## src/rtl/nn_loader_pkg.sv

```systemverilog
// nn_loader_pkg
// Shared definitions for the loader front-end: FSM state and packet target
// enums, the broadcast NU index and the bit positions of the H0 header fields.
package nn_loader_pkg;

    typedef enum logic [1:0] {
        HDR0    = 2'd0,
        HDR1    = 2'd1,
        PAYLOAD = 2'd2
    } LoaderState;

    typedef enum logic [1:0] {
        TGT_INST = 2'd0,
        TGT_W    = 2'd1,
        TGT_XY   = 2'd2,
        TGT_RUN  = 2'd3
    } LoaderTarget;

    localparam logic [5:0] LOADER_BROADCAST = 6'd63;

    // H0 field positions
    localparam int H0_TARGET_MSB = 15;
    localparam int H0_TARGET_LSB = 14;
    localparam int H0_NU_MSB     = 13;
    localparam int H0_NU_LSB     = 8;
    localparam int H0_COUNT_MSB  = 7;
    localparam int H0_COUNT_LSB  = 0;

    function automatic int max3(input int a, input int b, input int c);
        int m;
        m = (a > b) ? a : b;
        return (m > c) ? m : c;
    endfunction

endpackage

```

## src/rtl/nn_loader_inst_assembler.sv

```systemverilog
// inst_assembler
// Collects K = INST_WIDTH/DATA_WIDTH sub-words (LSB word first) into one
// instruction. The instruction output is combinational and already includes
// the word presented this cycle, so the caller can register it together with
// the word_done strobe.
// Ports:
//   clk, reset_n     clock, asynchronous active-low reset
//   clear            restart sub-word counting (start of a payload)
//   word_valid       a sub-word is consumed this cycle
//   word_data        the sub-word being consumed
//   instruction      assembled instruction including word_data
//   word_done        word_valid on the K-th sub-word
module inst_assembler #(
    parameter int DATA_WIDTH = 16,
    parameter int INST_WIDTH = 64
) (
    input  logic                  clk,
    input  logic                  reset_n,
    input  logic                  clear,
    input  logic                  word_valid,
    input  logic [DATA_WIDTH-1:0] word_data,
    output logic [INST_WIDTH-1:0] instruction,
    output logic                  word_done
);

    localparam int K  = INST_WIDTH / DATA_WIDTH;
    localparam int CW = (K > 1) ? $clog2(K) : 1;

    logic [CW-1:0]         sub_cnt_reg;
    logic [INST_WIDTH-1:0] shift_reg;
    logic [INST_WIDTH-1:0] shift_next;

    // New words enter at the top and move down, so the first word ends up in
    // the least significant slot once K words have arrived.
    generate
        if (K == 1) begin : g_single
            assign shift_next = word_data;
        end else begin : g_multi
            assign shift_next = {word_data, shift_reg[INST_WIDTH-1:DATA_WIDTH]};
        end
    endgenerate

    assign instruction = shift_next;
    assign word_done   = word_valid && (sub_cnt_reg == CW'(K - 1));

    always_ff @(posedge clk or negedge reset_n) begin
        if (!reset_n) begin
            sub_cnt_reg <= '0;
            shift_reg   <= '0;
        end else if (clear) begin
            sub_cnt_reg <= '0;
        end else if (word_valid) begin
            shift_reg   <= shift_next;
            sub_cnt_reg <= word_done ? '0 : sub_cnt_reg + CW'(1);
        end
    end

endmodule

```

## src/rtl/nn_loader.sv

```systemverilog
// nn_loader
// Pops a framed word stream from a first-word-fall-through FIFO and writes it
// into instruction, weight and XY memories; a RUN header produces a one-cycle
// start pulse. No word is popped while the controller reports ctrl_busy.
// Ports:
//   clk, reset_n                  clock, asynchronous active-low reset
//   buffer_empty/data/read_enable FIFO head and pop strobe
//   ctrl_busy                     controller executing; stalls all pops
//   inst_write_*                  instruction memory write port
//   w_write_*                     weight memory write port (per-bank enables)
//   xy_write_*                    XY memory write port
//   start                         one-cycle pulse after a RUN header pop
//   busy                          a packet is partially consumed
//   error                         sticky; bad NU index seen on a W packet
module nn_loader
    import nn_loader_pkg::*;
#(
    parameter int DATA_WIDTH     = 16,
    parameter int NU_COUNT       = 8,
    parameter int INST_MEM_SIZE  = 64,
    parameter int INST_MEM_DEPTH = 8,
    parameter int W_MEM_DEPTH    = 10,
    parameter int XY_MEM_DEPTH   = 10
) (
    input  logic                      clk,
    input  logic                      reset_n,
    input  logic                      buffer_empty,
    input  logic [DATA_WIDTH-1:0]     buffer_data,
    output logic                      buffer_read_enable,
    input  logic                      ctrl_busy,
    output logic                      inst_write_enable,
    output logic [INST_MEM_DEPTH-1:0] inst_write_addr,
    output logic [INST_MEM_SIZE-1:0]  inst_write_data,
    output logic [NU_COUNT-1:0]       w_write_enable,
    output logic [W_MEM_DEPTH-1:0]    w_write_addr,
    output logic [DATA_WIDTH-1:0]     w_write_data,
    output logic                      xy_write_enable,
    output logic [XY_MEM_DEPTH-1:0]   xy_write_addr,
    output logic [DATA_WIDTH-1:0]     xy_write_data,
    output logic                      start,
    output logic                      busy,
    output logic                      error
);

    // One address counter serves all targets; each port takes its low bits,
    // which gives modulo-2^depth wrap for free.
    localparam int AW = max3(INST_MEM_DEPTH, W_MEM_DEPTH, XY_MEM_DEPTH);

    LoaderState  state_reg, state_next;
    LoaderTarget target_reg, target_next;
    logic [5:0]  nu_reg, nu_next;
    logic [7:0]  count_reg, count_next;
    logic [AW-1:0] addr_reg, addr_next;
    logic        error_reg, error_next;
    logic        start_reg, start_next;

    logic                      inst_we_reg, inst_we_next;
    logic [INST_MEM_DEPTH-1:0] inst_addr_reg, inst_addr_next;
    logic [INST_MEM_SIZE-1:0]  inst_data_reg, inst_data_next;
    logic [NU_COUNT-1:0]       w_we_reg, w_we_next;
    logic [W_MEM_DEPTH-1:0]    w_addr_reg, w_addr_next;
    logic [DATA_WIDTH-1:0]     w_data_reg, w_data_next;
    logic                      xy_we_reg, xy_we_next;
    logic [XY_MEM_DEPTH-1:0]   xy_addr_reg, xy_addr_next;
    logic [DATA_WIDTH-1:0]     xy_data_reg, xy_data_next;

    logic                     pop;
    logic                     asm_clear;
    logic                     asm_valid;
    logic [INST_MEM_SIZE-1:0] asm_instruction;
    logic                     asm_word_done;
    logic [NU_COUNT-1:0]      nu_mask;
    logic [5:0]               h0_nu;
    logic                     h0_nu_bad;

    assign pop                = !buffer_empty && !ctrl_busy;
    assign buffer_read_enable = pop;

    // Bank enables: broadcast lights every bank; an out-of-range index lights
    // none, which is what suppresses writes for a bad W packet.
    genvar gi;
    generate
        for (gi = 0; gi < NU_COUNT; gi++) begin : g_nu_mask
            assign nu_mask[gi] = (nu_reg == LOADER_BROADCAST) || (nu_reg == 6'(gi));
        end
    endgenerate

    assign h0_nu     = buffer_data[H0_NU_MSB:H0_NU_LSB];
    assign h0_nu_bad = (h0_nu != LOADER_BROADCAST) && (32'(h0_nu) >= NU_COUNT);

    inst_assembler #(
        .DATA_WIDTH (DATA_WIDTH),
        .INST_WIDTH (INST_MEM_SIZE)
    ) u_asm (
        .clk         (clk),
        .reset_n     (reset_n),
        .clear       (asm_clear),
        .word_valid  (asm_valid),
        .word_data   (buffer_data),
        .instruction (asm_instruction),
        .word_done   (asm_word_done)
    );

    always_comb begin
        state_next     = state_reg;
        target_next    = target_reg;
        nu_next        = nu_reg;
        count_next     = count_reg;
        addr_next      = addr_reg;
        error_next     = error_reg;
        start_next     = 1'b0;
        inst_we_next   = 1'b0;
        inst_addr_next = inst_addr_reg;
        inst_data_next = inst_data_reg;
        w_we_next      = '0;
        w_addr_next    = w_addr_reg;
        w_data_next    = w_data_reg;
        xy_we_next     = 1'b0;
        xy_addr_next   = xy_addr_reg;
        xy_data_next   = xy_data_reg;
        asm_clear      = 1'b0;
        asm_valid      = 1'b0;

        case (state_reg)
            HDR0: begin
                if (pop) begin
                    target_next = LoaderTarget'(buffer_data[H0_TARGET_MSB:H0_TARGET_LSB]);
                    nu_next     = h0_nu;
                    count_next  = buffer_data[H0_COUNT_MSB:H0_COUNT_LSB];
                    if (target_next == TGT_RUN) begin
                        start_next = 1'b1;
                    end else begin
                        state_next = HDR1;
                        if (target_next == TGT_W && h0_nu_bad) begin
                            error_next = 1'b1;
                        end
                    end
                end
            end
            HDR1: begin
                if (pop) begin
                    addr_next  = AW'(buffer_data);
                    asm_clear  = 1'b1;
                    state_next = PAYLOAD;
                end
            end
            PAYLOAD: begin
                if (pop) begin
                    if (target_reg == TGT_INST) begin
                        asm_valid = 1'b1;
                        if (asm_word_done) begin
                            inst_we_next   = 1'b1;
                            inst_addr_next = addr_reg[INST_MEM_DEPTH-1:0];
                            inst_data_next = asm_instruction;
                        end
                    end else if (target_reg == TGT_W) begin
                        w_we_next   = nu_mask;
                        w_addr_next = addr_reg[W_MEM_DEPTH-1:0];
                        w_data_next = buffer_data;
                    end else begin
                        xy_we_next   = 1'b1;
                        xy_addr_next = addr_reg[XY_MEM_DEPTH-1:0];
                        xy_data_next = buffer_data;
                    end

                    // An item ends on every W/XY word, but only on the
                    // K-th sub-word of an instruction.
                    if (target_reg != TGT_INST || asm_word_done) begin
                        addr_next = addr_reg + AW'(1);
                        if (count_reg == 8'd0) begin
                            state_next = HDR0;
                        end else begin
                            count_next = count_reg - 8'd1;
                        end
                    end
                end
            end
            default: state_next = HDR0;
        endcase
    end

    always_ff @(posedge clk or negedge reset_n) begin
        if (!reset_n) begin
            state_reg     <= HDR0;
            target_reg    <= TGT_INST;
            nu_reg        <= '0;
            count_reg     <= '0;
            addr_reg      <= '0;
            error_reg     <= 1'b0;
            start_reg     <= 1'b0;
            inst_we_reg   <= 1'b0;
            inst_addr_reg <= '0;
            inst_data_reg <= '0;
            w_we_reg      <= '0;
            w_addr_reg    <= '0;
            w_data_reg    <= '0;
            xy_we_reg     <= 1'b0;
            xy_addr_reg   <= '0;
            xy_data_reg   <= '0;
        end else begin
            state_reg     <= state_next;
            target_reg    <= target_next;
            nu_reg        <= nu_next;
            count_reg     <= count_next;
            addr_reg      <= addr_next;
            error_reg     <= error_next;
            start_reg     <= start_next;
            inst_we_reg   <= inst_we_next;
            inst_addr_reg <= inst_addr_next;
            inst_data_reg <= inst_data_next;
            w_we_reg      <= w_we_next;
            w_addr_reg    <= w_addr_next;
            w_data_reg    <= w_data_next;
            xy_we_reg     <= xy_we_next;
            xy_addr_reg   <= xy_addr_next;
            xy_data_reg   <= xy_data_next;
        end
    end

    assign inst_write_enable = inst_we_reg;
    assign inst_write_addr   = inst_addr_reg;
    assign inst_write_data   = inst_data_reg;
    assign w_write_enable    = w_we_reg;
    assign w_write_addr      = w_addr_reg;
    assign w_write_data      = w_data_reg;
    assign xy_write_enable   = xy_we_reg;
    assign xy_write_addr     = xy_addr_reg;
    assign xy_write_data     = xy_data_reg;
    assign start             = start_reg;
    assign busy              = (state_reg != HDR0);
    assign error             = error_reg;

endmodule

```

## config.mk

```make
export PLATFORM = asap7
export DESIGN_NAME = nn_loader
export DESIGN_NICKNAME = d
export VERILOG_FILES = /design/src/rtl/nn_loader_pkg.sv /design/src/rtl/nn_loader_inst_assembler.sv /design/src/rtl/nn_loader.sv
export SDC_FILE = /design/constraint.sdc
export NUM_CORES = 1
export LEC_CHECK = 0
export BUFFER_PORTS_ARGS = -buffer_cell BUFx2_ASAP7_75t_R
export CAP_MARGIN = 30
export CORE_ASPECT_RATIO = 1.1
export CORE_UTILIZATION = 52
export CORNER = BC
export CTS_CLUSTER_DIAMETER = 25
export CTS_CLUSTER_SIZE = 16
export DETAILED_ROUTE_END_ITERATION = 6
export HOLD_SLACK_MARGIN = 3.0
export PLACE_DENSITY = 0.85
export SYNTH_ARGS = -nofsm -noshare
export SYNTH_HDL_FRONTEND = slang
export SYNTH_SLANG_ARGS = --single-unit
```

## constraint.sdc

```tcl
# times in ps, capacitances in fF
create_clock -name clk -period 195 [get_ports clk]
set_clock_uncertainty 5 [all_clocks]
set_input_delay 39 -clock clk [delete_from_list [all_inputs] [get_ports clk]]
set_output_delay 39 -clock clk [all_outputs]
set_load 2 [all_outputs]
```

## asap7_excerpts/config.mk

```make
# Excerpt of asap7/config.mk
# A value set with ?= is a default, which the design's own settings replace.
export DONT_USE_CELLS          = *x1p*_ASAP7* *xp*_ASAP7*
export DONT_USE_CELLS          += SDF* ICG*
export PLACE_DENSITY ?= 0.60
export MIN_ROUTING_LAYER       ?= M2
export MIN_CLK_ROUTING_LAYER   ?= M4
export MAX_ROUTING_LAYER       ?= M7
```

## asap7_excerpts/tech.lef

```lef
# Excerpt of asap7/lef/asap7_tech_1x_201209.lef
LAYER M2
  TYPE ROUTING ;
  DIRECTION HORIZONTAL ;
  WIDTH 0.018 ;
  PITCH 0.045 0.036 ;
END M2
LAYER M3
  TYPE ROUTING ;
  DIRECTION VERTICAL ;
  PITCH 0.036 ;
  WIDTH 0.018 ;
END M3
LAYER M4
  TYPE ROUTING ;
  DIRECTION HORIZONTAL ;
  PITCH 0.048 ;
  WIDTH 0.024 ;
END M4
LAYER M5
  TYPE ROUTING ;
  DIRECTION VERTICAL ;
  PITCH 0.048 ;
  WIDTH 0.024 ;
END M5
LAYER M6
  TYPE ROUTING ;
  DIRECTION HORIZONTAL ;
  PITCH 0.064 ;
  WIDTH 0.032 ;
END M6
LAYER M7
  TYPE ROUTING ;
  DIRECTION VERTICAL ;
  PITCH 0.064 ;
  WIDTH 0.032 ;
  TYPE ROUTING ;
  DIRECTION VERTICAL ;
END M7
# Excerpt of asap7/lef/asap7sc7p5t_28_R_1x_220121a.lef
SITE asap7sc7p5t
  CLASS CORE ;
  SIZE 0.054 BY 0.270 ;
END asap7sc7p5t
```

## asap7_excerpts/setRC.tcl

```tcl
# Excerpt of asap7/setRC.tcl
# kohm/um and fF/um, for estimates until the routed wires are extracted.
set_layer_rc -layer M2 -resistance 4.62311E-02 -capacitance 1.84542E-01
set_layer_rc -layer M3 -resistance 3.63251E-02 -capacitance 1.53955E-01
set_layer_rc -layer M4 -resistance 2.03083E-02 -capacitance 1.89434E-01
set_layer_rc -layer M5 -resistance 1.93005E-02 -capacitance 1.71593E-01
set_layer_rc -layer M6 -resistance 1.18619E-02 -capacitance 1.76146E-01
set_layer_rc -layer M7 -resistance 1.25311E-02 -capacitance 1.47030E-01
set_wire_rc -signal -resistance 3.23151E-02 -capacitance 1.73323E-01
set_wire_rc -clock -resistance 5.13971E-02 -capacitance 1.44549E-01
```

## asap7_excerpts/cells.lib

```liberty
/* Parts of the Liberty data used for synthesis and timing (excerpt, values as in the source). It
   holds, for a selection of cell families, the type with the most instances after synthesis of the
   first run. Some cells of the worst setup path after layout of the first run are included. Some of
   that path's arcs have their delay table, in full. The other tables are samples, cut to their
   first index points. Units and nominal conditions, the same in each file, are given once.
   Everything else is left out. */
/* asap7/lib/NLDM/asap7sc7p5t_INVBUF_RVT_FF_nldm_220122.lib.gz */
library (asap7sc7p5t_INVBUF_RVT_FF_nldm_211120) {
  delay_model : table_lookup;
  capacitive_load_unit (1,ff);
  leakage_power_unit : "1pW";
  time_unit : "1ps";
  voltage_unit : "1V";
  nom_temperature : 0;
  nom_voltage : 0.77;
  operating_conditions (PVT_0P77V_0C) {
    process : 1;
    temperature : 0;
    voltage : 0.77;
  }
  lu_table_template (delay_template_7x7_x1) {
    variable_1 : input_net_transition;
    variable_2 : total_output_net_capacitance;
  }
  cell (BUFx3_ASAP7_75t_R) {
    area : 0.08748;
    pin (Y) {
      direction : output;
      function : "A";
      timing () {
        related_pin : "A";
        timing_sense : positive_unate;
        timing_type : combinational;
        cell_fall (delay_template_7x7_x1) {
          index_1 ("5, 10, 20, 40, 80, 160, 320");
          index_2 ("1.44, 2.88, 5.76, 11.52, 23.04, 46.08, 92.16");
          values ( \
            "12.1753, 13.7857, 16.5021, 21.2998, 30.376, 48.2728, 83.9723", \
            "13.7892, 15.4008, 18.1104, 22.91, 31.9999, 49.9048, 85.5989", \
            "16.8735, 18.4813, 21.196, 26.0084, 35.091, 52.977, 88.6855", \
            "21.4569, 23.1935, 26.0286, 30.9357, 40.0614, 57.9568, 93.6266", \
            "27.9178, 29.7985, 32.795, 37.8172, 47.0131, 64.9496, 100.498", \
            "36.7644, 38.8452, 42.1467, 47.4446, 56.6964, 74.5096, 110.114", \
            "49.6091, 51.953, 55.6697, 61.3955, 71.0156, 88.8578, 124.479" \
          );
        }
      }
    }
    pin (A) {
      direction : input;
      capacitance : 0.693513;
    }
  }
  cell (INVx1_ASAP7_75t_R) {
    area : 0.04374;
    leakage_power () {
      value : 32.6162;
    }
    pin (Y) {
      direction : output;
      function : "!A";
    }
    pin (A) {
      direction : input;
      capacitance : 0.683716;
    }
  }
  cell (INVx3_ASAP7_75t_R) {
    area : 0.0729;
    pin (Y) {
      direction : output;
      function : "!A";
      timing () {
        related_pin : "A";
        timing_sense : negative_unate;
        timing_type : combinational;
        cell_rise (delay_template_7x7_x1) {
          index_1 ("5, 10, 20, 40, 80, 160, 320");
          index_2 ("1.44, 2.88, 5.76, 11.52, 23.04, 46.08, 92.16");
          values ( \
            "4.33433, 5.65107, 8.23892, 13.3623, 23.5217, 43.7981, 84.3737", \
            "5.52383, 7.24391, 9.95335, 15.153, 25.1597, 45.4934, 86.1484", \
            "7.22276, 9.47072, 13.0249, 18.538, 28.7518, 48.9035, 89.4119", \
            "9.57215, 12.661, 17.4437, 24.6843, 35.7871, 55.9873, 96.3347", \
            "12.9264, 17.0005, 23.4641, 32.9358, 47.7739, 70.1984, 110.854", \
            "17.9092, 23.2924, 31.8372, 44.9038, 64.3855, 94.2093, 139.247", \
            "25.3584, 32.4478, 43.6872, 61.1956, 87.5443, 127.245, 186.824" \
          );
        }
      }
    }
    pin (A) {
      direction : input;
      capacitance : 1.95945;
    }
  }
}
/* asap7/lib/NLDM/asap7sc7p5t_SIMPLE_RVT_FF_nldm_211120.lib.gz */
library (asap7sc7p5t_SIMPLE_RVT_FF_nldm_250407) {
  lu_table_template (delay_template_7x7) {
    variable_1 : input_net_transition;
    variable_2 : total_output_net_capacitance;
  }
  power_lut_template (power_template_7x7) {
    variable_1 : input_transition_time;
    variable_2 : total_output_net_capacitance;
  }
  cell (AND2x2_ASAP7_75t_R) {
    area : 0.08748;
    cell_leakage_power : 91.3895;
    leakage_power () {
      value : 91.3895;
    }
    pin (Y) {
      direction : output;
      function : "(A * B)";
      internal_power () {
        related_pin : "B";
        rise_power (power_template_7x7) {
          index_1 ("5, 10");
          index_2 ("1.44, 2.88");
          values ( \
            "0.577474, 0.596758", \
            "0.568742, 0.585598" \
          );
        }
      }
    }
    pin (A) {
      direction : input;
      capacitance : 0.565527;
    }
    pin (B) {
      direction : input;
      capacitance : 0.577011;
    }
  }
  cell (AND4x2_ASAP7_75t_R) {
    area : 0.11664;
    pin (Y) {
      direction : output;
      function : "(A * B * C * D)";
      timing () {
        related_pin : "A";
        timing_sense : positive_unate;
        timing_type : combinational;
        cell_rise (delay_template_7x7) {
          index_1 ("5, 10, 20, 40, 80, 160, 320");
          index_2 ("1.44, 2.88, 5.76, 11.52, 23.04, 46.08, 92.16");
          values ( \
            "23.8422, 27.1183, 32.4436, 41.4227, 57.486, 88.2145, 149.085", \
            "25.0184, 28.2908, 33.6164, 42.599, 58.665, 89.3973, 150.262", \
            "27.6553, 30.9214, 36.2378, 45.2048, 61.2894, 92.0315, 152.904", \
            "32.4996, 35.8135, 41.1713, 50.1566, 66.2483, 97.0005, 157.877", \
            "39.3412, 42.6134, 47.9713, 57.1183, 73.4281, 104.274, 165.149", \
            "49.1133, 52.5121, 57.9154, 66.9776, 83.1702, 114.221, 175.365", \
            "62.9647, 66.6798, 72.4223, 81.64, 97.8888, 128.802, 189.971" \
          );
        }
      }
    }
    pin (A) {
      direction : input;
      capacitance : 0.656848;
    }
    pin (B) {
      direction : input;
      capacitance : 0.613642;
    }
    pin (C) {
      direction : input;
      capacitance : 0.611367;
    }
    pin (D) {
      direction : input;
      capacitance : 0.629098;
    }
  }
}
/* asap7/lib/NLDM/asap7sc7p5t_SEQ_RVT_FF_nldm_220123.lib */
library (asap7sc7p5t_SEQ_RVT_FF_nldm_220123) {
  power_lut_template (passive_power_template_7x1) {
    variable_1 : input_transition_time;
  }
  cell (DFFASRHQNx1_ASAP7_75t_R) {
    area : 0.37908;
    leakage_power () {
      value : 190.671;
    }
    pin (QN) {
      direction : output;
      function : "IQN";
    }
    pin (CLK) {
      direction : input;
      capacitance : 0.503152;
      internal_power () {
        when : "(!D * !RESETN * !SETN * !QN)";
        rise_power (passive_power_template_7x1) {
          index_1 ("5, 10");
          values ( \
            "0.3345, 0.32966" \
          );
        }
      }
    }
    pin (D) {
      direction : input;
      capacitance : 0.623429;
    }
    pin (RESETN) {
      direction : input;
      capacitance : 0.802909;
    }
    pin (SETN) {
      direction : input;
      capacitance : 1.16446;
    }
    ff (IQN,IQNN) {
      clear : "!SETN";
      clocked_on : "CLK";
      next_state : "!D";
      preset : "!RESETN";
    }
  }
}
```

Word level (Yosys, flattened, before mapping)
Index checks and enable logic that the tools add are counted.
{"block": "totals", "out_inout_bits": 138, "register_bits": 230, "in_bits": 20, "wordCells": 120}
{"block": "classes", "n_mux": 39, "n_lt_le_gt_ge": 1, "n_eq_ne": 22, "n_reduce_logical": 33, "addsub": 3, "bitwise": 4}
{"cell": "8-bit two-way mux", "n": 8}
{"cell": "10-bit two-way mux", "n": 3}
{"cell": "6-bit by 3-bit equality test with 1-bit output, second input constant", "n": 4}
{"cell": "10-bit case mux with 2 select lines", "n": 1}
{"cell": "4-bit AND reduction", "n": 5}
{"cell": "2-bit two-way mux", "n": 9}
{"cell": "1-bit two-way mux", "n": 16}
{"cell": "8-bit case mux with 2 select lines", "n": 1}
{"cell": "2-bit != test, second input constant", "n": 7}
{"cell": "6-bit by 2-bit equality test with 1-bit output, second input constant", "n": 2}
{"cell": "10-bit by 1-bit adder with 10-bit output, second input constant", "n": 1}
{"cell": "2-bit nonzero test", "n": 5}
{"cell": "1-bit logical OR", "n": 9}
{"cell": "8-bit logical NOT", "n": 1}
{"cell": "8-bit by 1-bit subtractor with 8-bit output, second input constant", "n": 1}
{"cell": "2-bit by 1-bit equality test with 1-bit output, second input constant", "n": 3}
{"cell": "2-bit equality test, second input constant", "n": 3}
{"cell": "6-bit by 1-bit equality test with 1-bit output, second input constant", "n": 1}
{"cell": "6-bit equality test, second input constant", "n": 1}
{"cell": "6-bit by 4-bit greater-or-equal comparator with 1-bit output, second input constant", "n": 1}
{"cell": "6-bit logical NOT", "n": 1}
{"cell": "6-bit != test, second input constant", "n": 1}
{"cell": "2-bit case mux with 3 select lines", "n": 1}
{"cell": "6-bit AND reduction", "n": 1}
{"cell": "other kinds (7)", "n": 16}

Logic depth before layout (Yosys ltp)
Gate-level depths: netlist of the first run.
{"block": "logic_depth", "word_depth": 9, "ltp_mapped": 9, "depth_no_buf": 7}

Modules after synthesis
From an unflattened synthesis of the first run, not the netlist that was laid out.
{"block": "unflattened", "cells_unflattened": 1024, "area_unflattened_um2": 148.468}
{"mod": "nn_loader", "area_each_um2": 114.788, "seq_area_each_um2": 62.169, "cells_each": 788, "instances": 1}
{"mod": "inst_assembler", "area_each_um2": 33.680, "seq_area_each_um2": 18.954, "cells_each": 236, "instances": 1}

Worst setup path before layout of the first run
Ideal clock, no wire load.
{"block": "synth_path", "path_type": "flip-flop to flip-flop", "from": "register target_reg[1]", "to": "register inst_addr_reg[4], in the netlist inst_write_addr[4]", "required_ps": 175.3, "path_stages_with_launch": 9, "arrival_ps": 179.9, "slack_ps": -4.6, "path_buffers": 2, "period_less_slack_ps": 199.6, "setup_time_ps": 14.7, "path_cell_list": "DFFASRHQNx1 AND2x2 AND4x2 NAND2x2 INVx4 BUFx12f BUFx6f NAND2x1 OA21x2"}
{"block": "synth_via", "elab_chain_cells": 6}
{"item": "start, declared", "line_no": "nn_loader.sv:50", "text": "LoaderTarget target_reg, target_next;"}
{"item": "start signal, assigned", "line_no": "nn_loader.sv:202", "text": "target_reg <= target_next;"}
{"item": "2-bit logical NOT *", "line_no": "nn_loader.sv:149", "text": "if (target_reg == TGT_INST) begin"}
{"item": "1-bit two-way mux", "line_no": "nn_loader.sv:149"}
{"item": "1-bit two-way mux", "line_no": "nn_loader.sv:148", "text": "if (pop) begin"}
{"item": "1-bit two-way mux", "line_no": "nn_loader.sv:124", "text": "case (state_reg)"}
{"item": "1-bit logical AND", "line_no": "nn_loader_inst_assembler.sv:44", "text": "assign word_done = word_valid && (sub_cnt_reg == CW'(K - 1));"}
{"item": "4-bit AND reduction (no line) *"}
{"item": "end signal, assigned", "line_no": "nn_loader.sv:209", "text": "inst_addr_reg <= inst_addr_next;"}
{"item": "end, declared", "line_no": "nn_loader.sv:58", "text": "logic [INST_MEM_DEPTH-1:0] inst_addr_reg, inst_addr_next;"}
Every way passes the cells marked *; elsewhere a longest branch is shown, timed or not.
A chain may end at the register's enable or synchronous reset.

Worst setup path in the final report of the first run
{"block": "layout_path", "from": "register state_reg[1]", "to": "register inst_addr_reg[0], in the netlist inst_write_addr[0]"}
{"block": "layout_via", "elab_chain_cells": 4}
{"item": "start, declared", "line_no": "nn_loader.sv:49", "text": "LoaderState state_reg, state_next;"}
{"item": "start signal, assigned", "line_no": "nn_loader.sv:201", "text": "state_reg <= state_next;"}
{"item": "2-bit equality test *", "line_no": "nn_loader.sv:124"}
{"item": "1-bit two-way mux", "line_no": "nn_loader.sv:124"}
{"item": "1-bit logical AND", "line_no": "nn_loader_inst_assembler.sv:44"}
{"item": "4-bit AND reduction (no line) *"}
Marked as above.

Cells and area after synthesis of the first run, for the excerpt's cell types
{"lib_cell": "DFFASRHQNx1", "n": 214, "area_um2": 81.123}
{"lib_cell": "INVx1", "n": 161, "area_um2": 7.042}
{"lib_cell": "AND2x2", "n": 95, "area_um2": 8.311}
{"lib_cell": "BUFx3", "n": 9, "area_um2": 0.787}
{"lib_cell": "AND4x2", "n": 1, "area_um2": 0.117}
{"lib_cell": "INVx3", "n": 1, "area_um2": 0.073}
{"lib_cell": "types not in the excerpt (32)", "n": 464, "area_um2": 47.035}
{"lib_cell": "all cells", "n": 945, "area_um2": 144.488}

Slew, load and delay along the final worst setup path of the first run
Extracted parasitics: loads include the wires, and delays are computed at the effective capacitance, not at the whole load.
{"block": "layout_path_start", "path_type": "flip-flop to flip-flop", "launch_clk_at_ps": 67.5}
{"lib_cell": "DFFASRHQNx1", "pins": "CLK to QN", "edges": "rise to fall", "wire_delay_in_ps": 0.0, "in_slew_ps": 14.9, "fanout": 2, "load_fF": 2.11, "cell_delay_ps": 46.2, "out_arrival_ps": 113.7}
{"lib_cell": "BUFx3", "pins": "A to Y", "edges": "fall to fall", "wire_delay_in_ps": 0.1, "in_slew_ps": 23.2, "fanout": 1, "load_fF": 2.88, "cell_delay_ps": 19.0, "out_arrival_ps": 132.8}
{"lib_cell": "INVx4", "pins": "A to Y", "edges": "fall to rise", "wire_delay_in_ps": 0.5, "in_slew_ps": 9.0, "fanout": 6, "load_fF": 6.00, "cell_delay_ps": 8.2, "out_arrival_ps": 141.6}
{"lib_cell": "AND4x2", "pins": "A to Y", "edges": "rise to rise", "wire_delay_in_ps": 0.2, "in_slew_ps": 11.7, "fanout": 2, "load_fF": 3.53, "cell_delay_ps": 29.7, "out_arrival_ps": 171.5}
{"lib_cell": "NAND2x2", "pins": "A to Y", "edges": "rise to fall", "wire_delay_in_ps": 0.7, "in_slew_ps": 19.1, "fanout": 3, "load_fF": 6.21, "cell_delay_ps": 13.1, "out_arrival_ps": 185.3}
{"lib_cell": "INVx3", "pins": "A to Y", "edges": "fall to rise", "wire_delay_in_ps": 0.3, "in_slew_ps": 23.0, "fanout": 4, "load_fF": 6.84, "cell_delay_ps": 14.5, "out_arrival_ps": 200.1}
{"lib_cell": "BUFx6f", "pins": "A to Y", "edges": "rise to rise", "wire_delay_in_ps": 0.4, "in_slew_ps": 19.4, "fanout": 1, "load_fF": 2.99, "cell_delay_ps": 15.1, "out_arrival_ps": 215.6}
{"lib_cell": "BUFx24", "pins": "A to Y", "edges": "rise to rise", "wire_delay_in_ps": 0.4, "in_slew_ps": 6.9, "fanout": 7, "load_fF": 6.42, "cell_delay_ps": 17.0, "out_arrival_ps": 233.0}
{"lib_cell": "OA21x2", "pins": "A2 to Y", "edges": "rise to rise", "wire_delay_in_ps": 2.0, "in_slew_ps": 10.1, "fanout": 1, "load_fF": 0.77, "cell_delay_ps": 15.4, "out_arrival_ps": 250.5}
{"block": "layout_capture", "arrival_ps": 250.5, "required_ps": 242.5, "slack_ps": -8.1}

==> results of run 1 <==
==> repair_timing <==
action | in CTS | in global routing
endpoints found under the setup margin | 2 | 116
endpoints found under the hold margin | 94 | 2
pin swaps | 1 | 7
hold buffers | 37 | 1
setup buffers | 4 | 11
resized for setup | 6 | 37
gates cloned | 0 | 6
==> metrics by stage <==
| step | hold slack [ps] | setup WS (ps) | instance area (sq um) |
|---|---|---|---|
| global route | 3.96 | -13.0 | 182 |
| global placement | 35.6 | -4.96 | 171 |
| detailed placement | 35.9 | -5.96 | 171 |
| floorplan | 17.1 | -2.43 | 154 |
| CTS | 3.02 | -6.53 | 178 |
| finish | 6.91 | -8.08 | 182 |
==> cell usage after synthesis (5+ instances only) <==
| library cell | number | area [sq um] |
|---|---|---|
| AND2x2 | 95 | 8.31 |
| AND3x1 | 16 | 1.40 |
| AND4x1 | 15 | 1.53 |
| AO21x1 | 81 | 7.09 |
| AO221x1 | 6 | 0.875 |
| AO32x1 | 5 | 0.583 |
| AOI211x1 | 6 | 1.05 |
| AOI21x1 | 39 | 4.55 |
| BUFx12f | 7 | 1.84 |
| BUFx2 | 33 | 2.41 |
| BUFx3 | 9 | 0.787 |
| BUFx6f | 5 | 0.729 |
| DFFASRHQNx1 | 214 | 81.1 |
| INVx1 | 161 | 7.04 |
| NAND2x1 | 81 | 7.09 |
| NOR2x1 | 30 | 2.62 |
| OA211x2 | 12 | 1.40 |
| OA21x2 | 82 | 8.37 |
| OAI22x1 | 6 | 0.875 |
| OR3x1 | 5 | 0.437 |
| OR4x1 | 9 | 0.919 |
==> final cells by class <==
class                   count  area share
multi-input cells         511       0.285
well taps                 128      0.0205
inverters                 164      0.0402
repair inverters            1    0.000401
flip-flops and latches    214       0.446
clock buffers              17      0.0151
repair buffers            286       0.139
tie cells                 214      0.0514
clock inverters             2     0.00232
==> power by group through the flow <==
stage          Sequential [mW]  Clock (mW)  Combinational [mW]
6_report                  2.85       0.892                3.02
5_1_grt                   2.89       0.937                3.13
4_1_cts                   2.84       0.892                2.95
3_5_place_dp              2.88           0                2.87
3_3_place_gp              2.87           0                2.84
2_1_floorplan             2.83           0                2.00
==> cells by family after synthesis <==
kind of cell,count (synthesis),synth area share
other cells,1,0.000303
simple gates,262,0.164
flops,214,0.561
xor+xnor,2,0.00222
buf+inv,219,0.0911
compound gates,247,0.181
==> worst max-delay path, cell delays in order (launching register included) <==
cell and delay (ps):
DFFASRHQNx1 46, BUFx3 19, INVx4 8, AND4x2 30, NAND2x2 13, INVx3 15
BUFx6f 15, BUFx24 17, OA21x2 15
==> final timing paths <==
check / start / end / cells after the start
max: state_reg[1]$_DFFE_PN0P_ / inst_write_addr[0]$_DFFE_PN0P_ / 8
max reg2reg: state_reg[1]$_DFFE_PN0P_ / inst_write_addr[0]$_DFFE_PN0P_ / 8
min: reset_n / inst_write_data[55]$_DFFE_PN0P_ / 4
max in group asynchronous: reset_n / u_asm.shift_reg[36]$_DFFE_PN0P_ / 4
min reg2reg: u_asm.shift_reg[22]$_DFFE_PN0P_ / u_asm.shift_reg[22]$_DFFE_PN0P_ / 1
min in group clk: buffer_data[12] / inst_write_data[60]$_DFFE_PN0P_ / 4
==> per-layer routing <==
layer,up-vias,wire (um),GRT usage
M4,119,472,0.0297
M2,5724,968,0.246
M6,0,0,0
M7,-,0,0
M5,0,92,0.0216
M3,868,1660,0.224
M1,3711,-,-
==> results.md, run 1 <==
- Worst Slack Setup Final: -8.08 ps
- Logic pwr share: 0.446
- RSZ-0062 raised after global routing: true
- Clock slew at reported path FFs: 16 ps
- Via Count: roughly 10000
- # DRC: 0
- Drt pass-1 iters: 4
- Synthesis-stage register bit count: 214
- Port Buf Inserts: 157
- Clock buffer depth: 3
- Crit-path max FO: 7
- Status: finished, violations left
- Hold Vio Cnt, Final: 0
- Grt ovf: 0
- Int Pwr: 4.31 mW
- Area Growth Syn to Fin: 25.9%
- Fin Setup TNS: -245 ps
- Worst Path Arrival: 251 ps
- CP Launch Type: flop
- Worst slew pin tran: around 130 ps
- Fmax: 4920 MHz
- Initial core utilization: 0.528
- Multi-input gate area: between 50 and 60 sq um
- Failing checks: setup timing
- Synth Flop Type: DFFASRHQNx1
- Register area share after synthesis: 0.561
- Die area: 349 sq um
- Net Sw Power: between 2 and 2.5 mW
- Max reg flops: between 60 and 70
- Syn Inst Count: around 950
- Power Dens Cells: between 30000 and 40000 nW/um^2
- Clk root buf: BUFx4
- Syn Area/Cell: around 0.15 sq um
- Synth Cell Area: roughly 140 sq um
- Max-slew violation total from the final report: 0
- Min Clock Period, post-route: about 200 ps
- Async SR Flop Fraction: 1.00
- Final Core Density: 0.666
- Clk pwr share: 0.132
- Later-pin clock latency in the skew report: 68 ps
- Max_cap viols: 0
- Sequential cell area: a little over 80 sq um
- Largest net degree at the start of global routing: between 70 and 80
- Hold Crit Class: input pin to asynchronous set/reset pin
- Sink Count: 214
- Placed cells: roughly 1500
- Die extent in y: 19.5 um
- # rows: 64
- Total Wirelength: between 3000 and 4000 um
- GP Congestion: roughly 0.58
- First-pass GRT wire length: 4860 um
- Max_slew headroom: 0.601
- Number of global-route vias before repair: 9340
- Final setup viols: 70
- Htree depth: 1
- Critical path class: flop to flop
- GRT Total Usage: 0.107
- Share of layout cells above drive strength 1: 0.373
- Critical Path End Type: flop
- Routed WL per cell: between 2 and 2.5 um
- Post-DP HPWL: 2210 um
- YS warnings: 1
- DIE WIDTH: around 18 um
- DR vias/cell: 6.78
- Switching share of power: 0.363
- Final ANT Viol Nets: 0
- Worst reg2reg setup slack: -8 ps
- Fillcell total: ~1300
- Initial drt markers: 296
- Data required time of the worst path: around 240 ps
- Fin crit share: 1.04
- IO Pins: about 160
- Final cell count without fillers: 1537
- CTS Buf Count: 17
- CTS tree: done
- Most frequent cells in the layout: DFFASRHQNx1, TIEHIx1, BUFx2
- Yosys cell types: 38
- Pwr Total: between 6 and 7 mW
- Core area: ~270 sq um
- Sequential Power Share: 0.422
- Number of diodes: 0
- Nets: roughly 1400
- VDD IR max: around 12 mV
- Leakage: roughly 95 nW
(Power assumes the default switching activity.)
==> run 2, diff against run 1 <==
BUFFER_PORTS_ARGS = -buffer_cell BUFx4_ASAP7_75t_R   (was -buffer_cell BUFx2_ASAP7_75t_R)
CORE_UTILIZATION = 53   (was 52)
PLACE_DENSITY = 0.86   (was 0.85)
SYNTH_HIERARCHICAL = 1   (was unset)
SYNTH_MINIMUM_KEEP_SIZE = 0   (was unset)
==> run 2 against run 1 <==
The run still ends with setup timing unresolved. Flip-flop and latch count unchanged. Critical path depth rose by 2. Combinational power down 13%. Hold slack better by 4.4 ps. First-iteration DRC count is 11% higher. Synthesized cell count increased by 8.4%. Core utilization up 2.5 points. Largest cell class unchanged. Largest power group unchanged.
==> results.md, run 2 <==
- Status: finished, violations left
- Failing checks: setup timing
- RSZ-0062 raised after global routing: true
- GP Congestion: 0.565 (-2.5%)
- R2R cell count: 10 (+2)
- Top-count cell post-synth: INVx1
- Share of layout cells above drive strength 1: 0.399 (+0.0253)
- Simple-gate share of the synthesized area: 0.146 (-0.0176)
- VDD IR max: 13.3 mV (+12%)
- Number of diodes: 0 (unchanged)
- Final cell count without fillers: 1593 (+3.6%)
- CTS Buf Count: 17 (unchanged)
- Nets: 1486 (+4.0%)
- Later-pin clock latency in the skew report: 68 ps (about the same)
- Synth top area share: 0.546 (-0.0151)
- # rows: 64 (unchanged)
- Critical-path cell list: INVx3, AND2x4, AND3x4, AND3x4, INVx3, OR5x1, INVx3, BUFx6f, AND2x2, AO21x2
- Area share of xor/xnor cells in the synthesized design: 0.00216 (-0.0000595)
- Fmax: 3940 MHz (-20%)
- Routed WL per cell: 2.03 um (-2.2%)
- Compound-Gate Fraction of Synth Area: 0.192 (+0.0110)
- Max_cap viols: 0 (unchanged)
- Htree depth: 1 (unchanged)
- Hold Vio Cnt, Final: 0 (unchanged)
- Worst slew pin tran: 96.8 ps (-30.9 ps)
- Largest net degree at the start of global routing: 52 (-29%)
- Critical path class: flop to flop
- Data required time of the worst path: 243 ps (about the same)
- Async SR Flop Fraction: 1.00 (unchanged)
- Largest family of logic cells by synthesized area: compound AO/OA/AOI/OAI gates
- Min Clock Period, post-route: 254 ps (+51.0 ps)
- Critical Path End Type: flop
- DR vias/cell: 6.66 (-1.7%)
- CP Launch Type: flop
- Hold Crit Class: input pin to flop
- Syn Inst Count: 1024 (+8.4%)
- Pwr Total: 5.75 mW (-15%)
- Placed cells: 1513 (+3.7%)
- Synthesis-stage register bit count: 214 (unchanged)
- Leakage: 106 nW (+12%)
- Grt ovf: 0 (unchanged)
- GRT Total Usage: 0.108 (+0.00171)
- Initial drt markers: 328 (+11%)
- Syn Area/Cell: 0.145 sq um (-5.2%)
- DIE WIDTH: 18.0 um (+0.36%)
- Max-slew violation total from the final report: 0 (unchanged)
- Synth Cell Area: 148 sq um (+2.8%)
- Total Wirelength: 3240 um (+1.3%)
- Critical Path Slowest Stage Cell: DFFASRHQNx1
- Fin crit share: 1.30 (+0.262)
- Final setup viols: 169 (+140%)
- Post-DP HPWL: 2200 um (-0.62%)
- First-pass GRT wire length: 5000 um (+2.8%)
- Most frequent cells in the layout: INVx1, DFFASRHQNx1, TIEHIx1
- Clk root buf: BUFx4
- Hold Path Stages: 4
- Clock slew at reported path FFs: 16 ps (about the same)
- Initial core utilization: 0.539 (+0.0109)
- Core area: 275 sq um (+0.68%)
- Max_slew headroom: 0.697 (+0.0965)
- Worst Slack Setup Final: -59.1 ps (-51.0 ps)
- Number of global-route vias before repair: 9765 (+4.6%)
- Hold slack: 11.3 ps (+4.42 ps)
- Die extent in y: 19.6 um (+0.37%)
- Most frequent cells after synthesis: INVx1, DFFASRHQNx1, AND2x2, AO21x1, OA21x2
- Port Buf Inserts: 157 (unchanged)
- Die area: 351 sq um (+0.73%)
- Synth Flop Type: DFFASRHQNx1
- YS warnings: 33 (+32)
- IO Pins: 158 (unchanged)
- # DRC: 0 (unchanged)
- Crit-path max FO: 27 (+20)
- Power Dens Cells: 30300 nW/um^2 (-19%)
- Max reg flops: 64 (unchanged)
- Synth top area cells: DFFASRHQNx1, INVx1, AND2x2, AO21x1, OA21x2
- Area Growth Syn to Fin: 28.0%
- Area leader, netlist: DFFASRHQNx1
- Drt pass-1 iters: 4 (unchanged)
- Register area share after synthesis: 0.546 (-0.0151)
- Yosys cell types: 41 (+7.9%)
- Via Count: 10600 (+1.9%)
- Clock buffer depth: 3 (unchanged)
- Final ANT Viol Nets: 0 (unchanged)
- Worst Path Arrival: 302 ps (+51 ps)
- Most frequent CP cell: INVx3
- Crit-path max cell delay: 50 ps (+4 ps)
- Post-synthesis adder-cell area fraction: 0 (unchanged)
- CTS tree: done
- Sink Count: 214 (unchanged)
- Final Core Density: 0.690 (+0.0248)
==> run 2: worst max-delay path, delay by kind of cell (launching register included) <==
family                 cells  cell delay, ps
AND/OR/NAND/NOR            5             112
flip-flops                 1              50
AO/OA/AOI/OAI              1              11
buffers and inverters      4              50
==> run 2: final cells by class <==
| type | count | area [sq um] |
|---|---|---|
| fill | 1212 | 85.2 |
| tie | 214 | 9.36 |
| tap | 128 | 3.73 |
| sequential | 214 | 81.1 |
| multi-input combinational | 513 | 52.5 |
| clock inverter | 1 | 0.350 |
| inverter | 220 | 9.80 |
| timing repair buffer | 286 | 30.4 |
| clock buffer | 17 | 2.76 |
==> run 2: logic make-up (layout without fill, tap and decap cells) <==
group           Yosys count  after routing
buf+inv                 296            524
compound gates          278            279
simple gates            232            232
flops                   214            214
other cells               2            214
xor+xnor                  2              2
==> run 2: path summary, 6_finish.rpt <==
path	from	to	slack, ps
setup / recovery	state_reg[1]$_DFFE_PN0P_	inst_write_data[9]$_DFFE_PN0P_	-59
hold / removal	buffer_data[14]	start$_DFF_PN0_	11
setup reg to reg	state_reg[1]$_DFFE_PN0P_	inst_write_data[9]$_DFFE_PN0P_	-59
hold reg to reg	count_reg[6]$_DFFE_PN0P_	count_reg[6]$_DFFE_PN0P_	41
max in group asynchronous	reset_n	xy_write_addr[8]$_DFFE_PN0P_	139
min in group asynchronous	reset_n	u_asm/shift_reg[39]$_DFFE_PN0P_	14
==> run 2: stage by stage <==
| stage | TNS (ps) | instance area, sq um | worst slack, ps |
|---|---|---|---|
| 6_report | -6455 | 190 | -59.1 |
| 5_1_grt | -7105 | 190 | -61.5 |
| 4_1_cts | -5650 | 188 | -50.9 |
| 3_5_place_dp | -6998 | 178 | -60.2 |
| 3_3_place_gp | -6629 | 178 | -58.1 |
| 2_1_floorplan | -8190 | 158 | -88.9 |
==> run 2: what timing repair did <==
item | CTS | global route
resized for setup | 52 | 29
hold buffers | 36 | 1
hold endpoints to repair | 89 | 3
setup endpoints to repair | 169 | 178
setup buffers | 9 | 8
gates cloned | 6 | 4
pin swaps | 13 | 9
==> run 2: routing by layer <==
layer / GRT usage / routed length (um)
M7: 0 / 0
M5: 0.0212 / 98
M3: 0.232 / 1690
M4: 0.0276 / 412
M6: 0 / 0
M2: 0.248 / 1030
==> run 2: where the power goes <==
group | leakage (nW) | switching [mW] | total [mW] | internal (mW)
combinational | 80.4 | 1.26 | 2.63 | 1.37
clock | 2.47 | 0.513 | 0.881 | 0.368
sequential | 23.0 | 0.254 | 2.24 | 1.98
total | 106 | 2.03 | 5.75 | 3.72
==> run 3, diff against run 2 <==
CAP_MARGIN = unset   (was 30)
PLACE_DENSITY = 0.8   (was 0.86)
==> run 3 against run 2 <==
The run still ends with setup timing unresolved. Setup slack gained 5.2 ps. First-iteration DRC count shrank 26%. Flip-flop and latch count is the same. Core utilization grew 0.90 points. Critical endpoint is now inst_write_data[16]$_DFFE_PN0P_. Highest routed layer unchanged.
==> results.md, run 3 (synthesized netlist as in run 2, its figures left out) <==
- Fmax: 4020 MHz (+2.1%)
- Final ANT Viol Nets: 0 (unchanged)
- Worst r2r src: state_reg[1]$_DFFE_PN0P_
- Nets: 1490 (+0.27%)
- Worst reg2reg setup slack: -54 ps (+5 ps)
- Sink Count: 214 (unchanged)
- Grt peak-use layer: M2
- CTS Buf Count: 17 (unchanged)
- Most frequent cells in the layout: DFFASRHQNx1, TIEHIx1, INVx1
- # rows: 64 (unchanged)
- Drt pass-1 iters: 4 (unchanged)
- Pwr Total: 5.88 mW (+2.2%)
- Max_slew headroom: 0.674 (-0.0234)
- Die area: 351 sq um (unchanged)
- Htree depth: 1 (unchanged)
- Core area: 275 sq um (unchanged)
- Later-pin clock latency in the skew report: 67 ps (about the same)
- Hold Vio Cnt, Final: 0 (unchanged)
- Placed cells: 1512 (-0.066%)
- GP Congestion: 0.557 (-1.3%)
- Number of diodes: 0 (unchanged)
- VDD IR max: 9.81 mV (-26%)
- DR vias/cell: 6.65 (-0.25%)
- Max-slew violation total from the final report: 0 (unchanged)
- Clock slew at reported path FFs: 15 ps (about the same)
- M3 usage: 0.228 (-0.00438)
- Largest net degree at the start of global routing: 58 (+12%)
- Die extent in y: 19.6 um (unchanged)
- Total Wirelength: 3240 um (+0.15%)
- Crit-path max FO: 28 (+3.7%)
- Sequential cell area: 81.1 sq um (unchanged)
- Port Buf Inserts: 157 (unchanged)
- Final Core Density: 0.699 (+0.00895)
- Via Count: 10600 (unchanged)
- Leakage: 109 nW (+2.9%)
- Min Clock Period, post-route: 249 ps (-5.19 ps)
- Data required time of the worst path: 244 ps (about the same)
- Fin crit share: 1.28 (-0.0266)
- Max_cap viols: 0 (unchanged)
- # DRC: 0 (unchanged)
- Share of layout cells above drive strength 1: 0.408 (+0.00913)
- Multi-input gate area: 53.7 sq um (+2.4%)
- Critical path class: flop to flop
- Worst Path Arrival: 298 ps (-4 ps)
- Final setup viols: 179 (+5.9%)
- Hold Crit Class: input pin to asynchronous set/reset pin
- RR Endpoint: inst_write_data[16]$_DFFE_PN0P_
- Post-DP HPWL: 2210 um (+0.66%)
- Area Growth Syn to Fin: 29.6%
- Final cell count without fillers: 1597 (+0.25%)
- GR Layer Usage M2: 0.241 (-0.00672)
- Worst slew pin tran: 104 ps (+7.49 ps)
- Critical Path End Type: flop
- Status: finished, violations left
- CP Launch Type: flop
- Max reg flops: 64 (unchanged)
- Initial core utilization: 0.539 (unchanged)
- Clk root buf: BUFx4
- RSZ-0062 raised after global routing: true
- Number of global-route vias before repair: 9726 (-0.40%)
- Clock buffer depth: 3 (unchanged)
- IO Pins: 158 (unchanged)
- R2R cell count: 10 (unchanged)
- GRT Total Usage: 0.107 (-0.00136)
- First-pass GRT wire length: 4980 um (-0.24%)
- Initial drt markers: 244 (-26%)
- Failing checks: setup timing
- Routed WL per cell: 2.03 um (about the same)
- CTS tree: done
- M4 Use GR: 0.0323 (+0.00468)
- DIE WIDTH: 18.0 um (unchanged)
- Grt ovf: 0 (unchanged)
- Fillcell total: 1365 (+13%)
- Worst Slack Setup Final: -53.9 ps (+5.19 ps)
- Power Dens Cells: 30500 nW/um^2 (+0.85%)
## run 3: area by class of cell
type,count,share of cell area
flip-flops and latches,214,0.421
multi-input cells,513,0.279
repair buffers,290,0.164
inverters,220,0.0511
tie cells,214,0.0486
well taps,128,0.0194
clock buffers,17,0.0143
clock inverters,1,0.00182
## run 3: how the worst max path moves through the flow
stage	endpoint	slack, ps	startpoint
2_1_floorplan	inst_write_data[16]$_DFFE_PN0P_	-89	state_reg[0]$_DFFE_PN0P_
4_1_cts	inst_write_data[43]$_DFFE_PN0P_	-48	state_reg[1]$_DFFE_PN0P_
5_1_grt	inst_write_data[8]$_DFFE_PN0P_	-59	state_reg[1]$_DFFE_PN0P_
3_5_place_dp	inst_write_addr[7]$_DFFE_PN0P_	-60	buffer_empty
6_report	inst_write_data[16]$_DFFE_PN0P_	-54	state_reg[1]$_DFFE_PN0P_
3_3_place_gp	inst_write_addr[0]$_DFFE_PN0P_	-57	buffer_empty
## run 3: per-stage QoR
stage | area (sq um) | hold slack [ps] | setup slack (ps) | TNS (ps)
final | 192 | 4.12 | -53.9 | -5559
after global routing | 192 | 5.85 | -59.4 | -6608
after CTS | 187 | 6.02 | -47.7 | -4993
after detailed placement | 179 | 41.6 | -59.9 | -6912
after global placement | 179 | 41.1 | -57.0 | -6593
after floorplan | 158 | 17.1 | -88.9 | -8190
## run 3: timing repair
| action | 4_1_cts | 5_1_grt |
|---|---|---|
| endpoints found under the hold margin | 89 | 0 |
| setup buffers | 7 | 16 |
| endpoints found under the setup margin | 169 | 181 |
| resized for setup | 41 | 78 |
| cloned | 4 | 9 |
| hold buffers | 35 | 0 |
| pin swaps | 18 | 41 |
## run 3: per-layer routing
layer | routed length, um | share of wire
M2 | 1030 | 0.32
M3 | 1700 | 0.52
M4 | 411 | 0.13
M5 | 106 | 0.033
M6 | 0 | 0
M7 | 0 | 0
## run 3: critical path: stages, from the launching register on
cell,delay [ps]
DFFASRHQNx1,49
INVx3,9
AND2x4,15
AND3x4,19
AND3x4,21
INVx2,5
OR5x1,36
INVx3,19
BUFx12f,19
AND2x2,19
AO21x2,11
## run 3: power breakdown
group          leakage [nW]  switching (mW)  total, mW  internal, mW
combinational          83.4            1.29       2.75          1.46
clock                  2.47           0.513      0.880         0.368
sequential             23.0           0.266       2.25          1.98
